**config.mk**
```make
export PLATFORM = ihp-sg13g2
export DESIGN_NAME = decode_stage_flat
export DESIGN_NICKNAME = d
export VERILOG_FILES = /design/src/rtl/decode_stage_if.sv /design/src/rtl/decode_stage.sv /design/src/flat_wrapper.sv
export SDC_FILE = /design/constraint.sdc
export NUM_CORES = 1
export LEC_CHECK = 0
export BUFFER_PORTS_ARGS = -buffer_cell sg13g2_buf_2
export CAP_MARGIN = 15
export CELL_PAD_IN_SITES_DETAIL_PLACEMENT = 1
export CELL_PAD_IN_SITES_GLOBAL_PLACEMENT = 1
export CORE_MARGIN = 22
export CORE_UTILIZATION = 30
export CTS_BUF_LIST = sg13g2_buf_2 sg13g2_buf_4 sg13g2_buf_8
export DETAILED_ROUTE_END_ITERATION = 6
export PLACE_DENSITY = 0.68
export REMOVE_ABC_BUFFERS = 1
export SLEW_MARGIN = 0
export SYNTH_ARGS = -nofsm -noshare
export SYNTH_HDL_FRONTEND = slang
export SYNTH_SLANG_ARGS = --single-unit
```
**constraint.sdc**
```tcl
create_clock -name clk -period 1.1 [get_ports clk]
set_input_delay 0.055 -clock clk [delete_from_list [all_inputs] [get_ports clk]]
set_output_delay 0.055 -clock clk [all_outputs]
set_load 0.03 [all_outputs]
```
**src/rtl/decode_stage_if.sv**
```systemverilog
// Handshake bundles around the decode stage: instruction stream in, decoded bundle out.
// The master modport drives the data and valid; the slave modport returns ready.
interface instrBusIf #(
  parameter int INSTR_W = 32
);
  logic               inValid;
  logic               inReady;
  logic [INSTR_W-1:0] instruction;

  modport master (output inValid, output instruction, input inReady);
  modport slave  (input inValid, input instruction, output inReady);
endinterface

interface decodeBusIf #(
  parameter int REG_ADDR_W = 4,
  parameter int DATA_W     = 32,
  parameter int SHIFT_W    = 4
);
  logic                  outValid;
  logic                  outReady;
  logic [1:0]            operation;
  logic [2:0]            func;
  logic [REG_ADDR_W-1:0] dest;
  logic [REG_ADDR_W-1:0] addrA;
  logic [REG_ADDR_W-1:0] addrB;
  logic [SHIFT_W-1:0]    shiftBits;
  logic [DATA_W-1:0]     immediate;
  logic                  regWrite;
  logic                  memRead;
  logic                  memWrite;
  logic                  jump;
  logic                  illegal;

  modport master (
    output outValid, operation, func, dest, addrA, addrB, shiftBits, immediate,
    output regWrite, memRead, memWrite, jump, illegal,
    input  outReady
  );
  modport slave (
    input  outValid, operation, func, dest, addrA, addrB, shiftBits, immediate,
    input  regWrite, memRead, memWrite, jump, illegal,
    output outReady
  );
endinterface

```
**src/rtl/decode_stage.sv**
```systemverilog
// Registered instruction decode stage with prefix-extended immediates and flush.
// Optional: define DECODE_ILLEGAL_TRAP_EN to emit an illegal-flagged bundle for bad encodings.
//
// state   | meaning
// IDLE    | no prefix held; immediates are sign-extended
// PENDING | prefixImm holds the upper immediate for the next instruction
module decode_stage #(
  parameter int INSTR_W    = 32,
  parameter int REG_ADDR_W = 4,
  parameter int DATA_W     = 32,
  parameter int SHIFT_W    = 4
) (
  input  logic clk,
  input  logic resetN,
  input  logic flush,
  instrBusIf.slave   inBus,
  decodeBusIf.master outBus
);

  localparam int IMM_W = INSTR_W - 5 - 3*REG_ADDR_W;

  typedef enum logic {IDLE, PENDING} stateType;

  stateType state, stateNext;

  logic [1:0]            opField;
  logic [2:0]            funcField;
  logic [REG_ADDR_W-1:0] destField, aField, bField;
  logic [IMM_W-1:0]      immField;
  logic [IMM_W-1:0]      prefixImm;
  logic [DATA_W-1:0]     immSext, immJoined, immNext;

  logic isPrefix, isIllegal;
  logic decRegWrite, decMemRead, decMemWrite, decJump;
  logic accept, loadBundle, latchPrefix, validNext;

  logic                  outValidQ;
  logic [1:0]            operationQ;
  logic [2:0]            funcQ;
  logic [REG_ADDR_W-1:0] destQ, addrAQ, addrBQ;
  logic [SHIFT_W-1:0]    shiftBitsQ;
  logic [DATA_W-1:0]     immediateQ;
  logic                  regWriteQ, memReadQ, memWriteQ, jumpQ;

  assign opField   = inBus.instruction[INSTR_W-1 -: 2];
  assign funcField = inBus.instruction[INSTR_W-3 -: 3];
  assign destField = inBus.instruction[INSTR_W-6 -: REG_ADDR_W];
  assign aField    = inBus.instruction[INSTR_W-6-REG_ADDR_W -: REG_ADDR_W];
  assign bField    = inBus.instruction[INSTR_W-6-2*REG_ADDR_W -: REG_ADDR_W];
  assign immField  = inBus.instruction[IMM_W-1:0];

  always_comb begin
    isPrefix    = 1'b0;
    isIllegal   = 1'b0;
    decRegWrite = 1'b0;
    decMemRead  = 1'b0;
    decMemWrite = 1'b0;
    decJump     = 1'b0;
    case (opField)
      2'b00, 2'b01: decRegWrite = 1'b1;
      2'b10: begin
        case (funcField)
          3'b000: begin
            decMemRead  = 1'b1;
            decRegWrite = 1'b1;
          end
          3'b001:  decMemWrite = 1'b1;
          3'b111:  isPrefix    = 1'b1;
          default: isIllegal   = 1'b1;
        endcase
      end
      default: decJump = 1'b1;
    endcase
  end

  // A pending prefix supplies the upper bits; the joined value is zero-extended.
  assign immSext   = DATA_W'(signed'(immField));
  assign immJoined = DATA_W'({prefixImm, immField});
  assign immNext   = (state == PENDING) ? immJoined : immSext;

  assign inBus.inReady = !outValidQ || outBus.outReady || flush;
  assign accept        = inBus.inValid && inBus.inReady;

  always_ff @(posedge clk) begin
    if (!resetN) state <= IDLE;
    else         state <= stateNext;
  end

  // Accepting without flush implies the held bundle is gone, so validNext is already 0.
  always_comb begin
    stateNext   = state;
    loadBundle  = 1'b0;
    latchPrefix = 1'b0;
    validNext   = outValidQ && !outBus.outReady;
    if (flush) begin
      stateNext = IDLE;
      validNext = 1'b0;
    end else if (accept) begin
      if (isPrefix) begin
        latchPrefix = 1'b1;
        stateNext   = PENDING;
      end else if (isIllegal) begin
        stateNext = IDLE;
`ifdef DECODE_ILLEGAL_TRAP_EN
        loadBundle = 1'b1;
        validNext  = 1'b1;
`endif
      end else begin
        stateNext  = IDLE;
        loadBundle = 1'b1;
        validNext  = 1'b1;
      end
    end
  end

  always_ff @(posedge clk) begin
    if (!resetN) prefixImm <= '0;
    else if (latchPrefix) prefixImm <= immField;
  end

  // Illegal encodings decode with every strobe low, so the bundle load needs no masking.
  always_ff @(posedge clk) begin
    if (!resetN) begin
      outValidQ  <= 1'b0;
      operationQ <= '0;
      funcQ      <= '0;
      destQ      <= '0;
      addrAQ     <= '0;
      addrBQ     <= '0;
      shiftBitsQ <= '0;
      immediateQ <= '0;
      regWriteQ  <= 1'b0;
      memReadQ   <= 1'b0;
      memWriteQ  <= 1'b0;
      jumpQ      <= 1'b0;
    end else begin
      outValidQ <= validNext;
      if (loadBundle) begin
        operationQ <= opField;
        funcQ      <= funcField;
        destQ      <= destField;
        addrAQ     <= aField;
        addrBQ     <= bField;
        shiftBitsQ <= immField[SHIFT_W-1:0];
        immediateQ <= immNext;
        regWriteQ  <= decRegWrite;
        memReadQ   <= decMemRead;
        memWriteQ  <= decMemWrite;
        jumpQ      <= decJump;
      end
    end
  end

`ifdef DECODE_ILLEGAL_TRAP_EN
  logic illegalQ;

  always_ff @(posedge clk) begin
    if (!resetN)         illegalQ <= 1'b0;
    else if (loadBundle) illegalQ <= isIllegal;
  end

  assign outBus.illegal = illegalQ;
`else
  assign outBus.illegal = 1'b0;
`endif

  assign outBus.outValid  = outValidQ;
  assign outBus.operation = operationQ;
  assign outBus.func      = funcQ;
  assign outBus.dest      = destQ;
  assign outBus.addrA     = addrAQ;
  assign outBus.addrB     = addrBQ;
  assign outBus.shiftBits = shiftBitsQ;
  assign outBus.immediate = immediateQ;
  assign outBus.regWrite  = regWriteQ;
  assign outBus.memRead   = memReadQ;
  assign outBus.memWrite  = memWriteQ;
  assign outBus.jump      = jumpQ;

endmodule

```
**src/flat_wrapper.sv**
```systemverilog
// flat-port wrapper written by rule: the top's interface ports become plain ports
module decode_stage_flat 
#(
  parameter int INSTR_W    = 32,
  parameter int REG_ADDR_W = 4,
  parameter int DATA_W     = 32,
  parameter int SHIFT_W    = 4
)
  (clk, resetN, flush, inBus_inValid, inBus_instruction, inBus_inReady, outBus_outValid, outBus_operation, outBus_func, outBus_dest, outBus_addrA, outBus_addrB, outBus_shiftBits, outBus_immediate, outBus_regWrite, outBus_memRead, outBus_memWrite, outBus_jump, outBus_illegal, outBus_outReady);
  instrBusIf #(.INSTR_W(INSTR_W)) inBus_i ();
  decodeBusIf #(.REG_ADDR_W(REG_ADDR_W), .DATA_W(DATA_W), .SHIFT_W(SHIFT_W)) outBus_i ();
  input  logic clk;
  input  logic resetN;
  input  logic flush;
  input wire logic [$bits(inBus_i.inValid)-1:0] inBus_inValid;
  input wire logic [$bits(inBus_i.instruction)-1:0] inBus_instruction;
  output wire logic [$bits(inBus_i.inReady)-1:0] inBus_inReady;
  output wire logic [$bits(outBus_i.outValid)-1:0] outBus_outValid;
  output wire logic [$bits(outBus_i.operation)-1:0] outBus_operation;
  output wire logic [$bits(outBus_i.func)-1:0] outBus_func;
  output wire logic [$bits(outBus_i.dest)-1:0] outBus_dest;
  output wire logic [$bits(outBus_i.addrA)-1:0] outBus_addrA;
  output wire logic [$bits(outBus_i.addrB)-1:0] outBus_addrB;
  output wire logic [$bits(outBus_i.shiftBits)-1:0] outBus_shiftBits;
  output wire logic [$bits(outBus_i.immediate)-1:0] outBus_immediate;
  output wire logic [$bits(outBus_i.regWrite)-1:0] outBus_regWrite;
  output wire logic [$bits(outBus_i.memRead)-1:0] outBus_memRead;
  output wire logic [$bits(outBus_i.memWrite)-1:0] outBus_memWrite;
  output wire logic [$bits(outBus_i.jump)-1:0] outBus_jump;
  output wire logic [$bits(outBus_i.illegal)-1:0] outBus_illegal;
  input wire logic [$bits(outBus_i.outReady)-1:0] outBus_outReady;
  assign inBus_i.inValid = inBus_inValid;
  assign inBus_i.instruction = inBus_instruction;
  assign inBus_inReady = inBus_i.inReady;
  assign outBus_outValid = outBus_i.outValid;
  assign outBus_operation = outBus_i.operation;
  assign outBus_func = outBus_i.func;
  assign outBus_dest = outBus_i.dest;
  assign outBus_addrA = outBus_i.addrA;
  assign outBus_addrB = outBus_i.addrB;
  assign outBus_shiftBits = outBus_i.shiftBits;
  assign outBus_immediate = outBus_i.immediate;
  assign outBus_regWrite = outBus_i.regWrite;
  assign outBus_memRead = outBus_i.memRead;
  assign outBus_memWrite = outBus_i.memWrite;
  assign outBus_jump = outBus_i.jump;
  assign outBus_illegal = outBus_i.illegal;
  assign outBus_i.outReady = outBus_outReady;
  decode_stage #(.INSTR_W(INSTR_W), .REG_ADDR_W(REG_ADDR_W), .DATA_W(DATA_W), .SHIFT_W(SHIFT_W)) u_core (.clk(clk), .resetN(resetN), .flush(flush), .inBus(inBus_i), .outBus(outBus_i));
endmodule
```
==> results by group <==
Outcome
  • Outcome: finished with violations
  • Failing checks: fanout limit

Power
  • LEAKAGE: 717 nW
  • VDD IR-drop max: 10.1 mV
  • Cell Pwr Density: 733 mW/mm^2

Yosys
  • Flop and latch count out of synthesis: 69
  • Cell variety after synth: 30
  • Synth Warn #: 1
  • Synthesized area: 0.00605 mm^2
  • Syn_area_per_cell: 17.7 um^2
  • Seq/Total Area, Yosys: 55.9%
  • Simple-gate portion of the synthesized area: 24.1%
  • Compound-Gate Fraction of Synth Area: 11.7%
  • Mux contribution to synthesized area: 0%
  • Cells after synthesis: 341
  • Largest family of logic cells by synthesized area: simple AND/OR/NAND/NOR gates
  • Xor and xnor fraction of the mapped netlist area: 0%

Timing
  • Fin Hold WS: 14.9 ps
  • Final hold viol count: 0
  • Final Cycle Share: 93.9%
  • RSZ-0062 raised after global routing: false
  • Max Freq: 969 MHz
  • Slew @ Worst Pin: 190 ps
  • Slew headroom: 92.4%
  • Setup Skew: 4.66 ps
  • Max-fanout violation count: 1
  • Final Slew Violations: 0
  • Setup Viol. Count Final: 0
  • Tmin final: 1030 ps
  • Setup TNS: 0 ps

Route
  • First-pass DRT Iterations: 4
  • Wirelength per Cell: 23.4 um
  • Vias after detailed routing: 2707
  • # DRC: 0
  • Final ANT Viol Nets: 0
  • Final WL: 13.3 mm
  • DRT iter0 DRCs: 69
  • Routed vias/inst: 4.78

GRT
  • Initial antenna violation count: 0
  • Largest net degree at the start of global routing: 17
  • Routing usage on Metal4: 0%
  • GR Util Metal3: 8.32%
  • GR Util Metal2: 13.7%
  • Global-route wire length before repair: 20.6 mm
  • Number of global-route vias before repair: 3042
  • Remaining Overflow, GRT: 0
  • All-Layer GR Usage: 5.36%
  • GRT Max-Usage Layer: Metal2

Layout
  • Area growth, synth to finish: 35.3%
  • # diodes: 0
  • Most frequent cells in the layout: buf_2, tiehi, dfrbpq_1
  • Share of layout cells above drive strength 1: 28.3%
  • Commonest non-fill, non-tap cell in the layout: buf_2
  • # fillers: 1434
  • Final nets: 594
  • Post-Layout Inst Area: 0.00818 mm^2

Die
  • CORE AREA: 0.0198 mm^2
  • Die X: 186 um
  • I/O Pins: 97
  • Initial core utilization: 30.5%
  • Die Footprint: 0.0346 mm^2
  • Die Ht: 186 um
  • Well Taps: 0
  • Num rows: 37

Job
  • # Max-Cap Violations: 0

Worst setup path
  • Worst EP required: 1190 ps
  • Setup CP Type: reg2reg
  • Startpoint types: register
  • CP arrival: 1120 ps
  • Worst Path Max Fanout: 8
  • Critical path capture point type: register

Place
  • Placed Area: 0.00741 mm^2
  • Placed wire-length estimate: 10.4 mm
  • Input/output buffers: 95
  • Gpl congestion: 0.514

Min path
  • Hold Crit Class: in2reg

CTS
  • TritonCTS buffer count: 17
  • Htree depth: 4
  • CTS tree: done
  • Clk sinks: 69
  • CTS root buf: buf_8
  • Max Buffers Root-to-Sink: 2
  • Clk pin slew, worst setup/hold paths: 30 ps
  • Clock latency on the worst-skew pair: 220 ps
## worst max-delay path: stages (launching register included)
cell      delay [ps]
dfrbpq_2         180
buf_1             80
nor2b_1           90
nor4_2           170
buf_8            130
buf_4            110
nand2_1           60
a21oi_1           80
## per-stage QoR
step                      setup WS (ps)  utilization, %  total power, mW  std cells
final                              67.6            41.3             6.00        566
after global routing             0.0511            41.3             6.23        566
after CTS                          1.27            40.5             6.04        559
after detailed placement           -105            37.4             4.10        521
after global placement             44.3            37.4             4.09        520
after floorplan                   -2550               -             3.93        379
## where the power goes
group | switching [mW] | internal, mW | total [mW]
clock | 0.741 | 1.15 | 1.89
combinational | 0.312 | 0.245 | 0.558
sequential | 0.0314 | 3.52 | 3.55
total | 1.08 | 4.91 | 6.00
## metal layers
metal | routed length [um] | vias to the layer above
Metal1 | - | 1542
Metal2 | 7690 | 1160
Metal3 | 5570 | 5
Metal4 | 6 | 0
Metal5 | 0 | -
## worst paths after layout
kind / startpoint / endpoint / slack [ps] / depth (start not counted)
setup / recovery: u_core.outBus.outValid$_SDFF_PP0_ / u_core.prefixImm[12]$_SDFFE_PN0P_ / 70 / 7
hold / removal: inBus_instruction[20] / u_core.outBus.addrA[1]$_SDFFE_PN0P_ / 10 / 3
setup reg to reg: u_core.outBus.outValid$_SDFF_PP0_ / u_core.prefixImm[12]$_SDFFE_PN0P_ / 70 / 7
hold reg to reg: u_core.outBus.immediate[11]$_SDFFE_PN0P_ / u_core.outBus.immediate[11]$_SDFFE_PN0P_ / 300 / 2
## cells by family (layout without fill, tap and decap cells)
group	Yosys count	count (layout)
simple gates	165	165
compound gates	71	71
flops	69	69
buf+inv	34	191
other cells	2	70
## sequential cells by signal, summed over array words and instances, names as in the netlist, 2 cells and up
name,flops
u_core.outBus.func,3
u_core.outBus.addrB,4
u_core.outBus.immediate,31
u_core.prefixImm,15
u_core.outBus.addrA,4
u_core.outBus.operation,2
u_core.outBus.dest,4
## what timing repair did
action	in CTS	in global routing
hold buffers	9	6
endpoints found under the setup margin	5	14
pin swaps	1	1
setup buffers	1	2
resized for setup	1	10
endpoints found under the hold margin	9	6
## area by class of cell
type	count	area (um^2)	area share [%]
clock buffers	17	401	4.90
inverters	4	21.8	0.266
tie cells	70	508	6.21
repair buffers	159	1630	19.9
flip-flops and latches	69	3380	41.3
clock inverters	11	59.9	0.732
multi-input cells	236	2180	26.7
## synth_stat cells, drive strengths merged
| cell type | number | share of area (%) |
|---|---|---|
| nor2 | 18 | 2.2 |
| a21o | 1 | 0.21 |
| nand4 | 1 | 0.18 |
| tielo | 1 | 0.12 |
| a21oi | 67 | 11 |
| nand3b | 1 | 0.21 |
| inv | 4 | 0.36 |
| dfrbpq | 69 | 56 |
| or2 | 1 | 0.18 |
| buf | 30 | 7.7 |
| and2 | 15 | 2.3 |
| tiehi | 1 | 0.12 |
| nand3 | 1 | 0.15 |
| o21ai | 2 | 0.30 |
| nor2b | 4 | 0.66 |
| and3 | 1 | 0.21 |
| nor3 | 16 | 2.4 |
| or3 | 2 | 0.48 |
| nand2 | 48 | 6.3 |
| nor4 | 1 | 0.36 |
| a221oi | 1 | 0.24 |
| or4 | 2 | 0.48 |
| nand2b | 54 | 8.1 |
(Power assumes the default switching activity.)
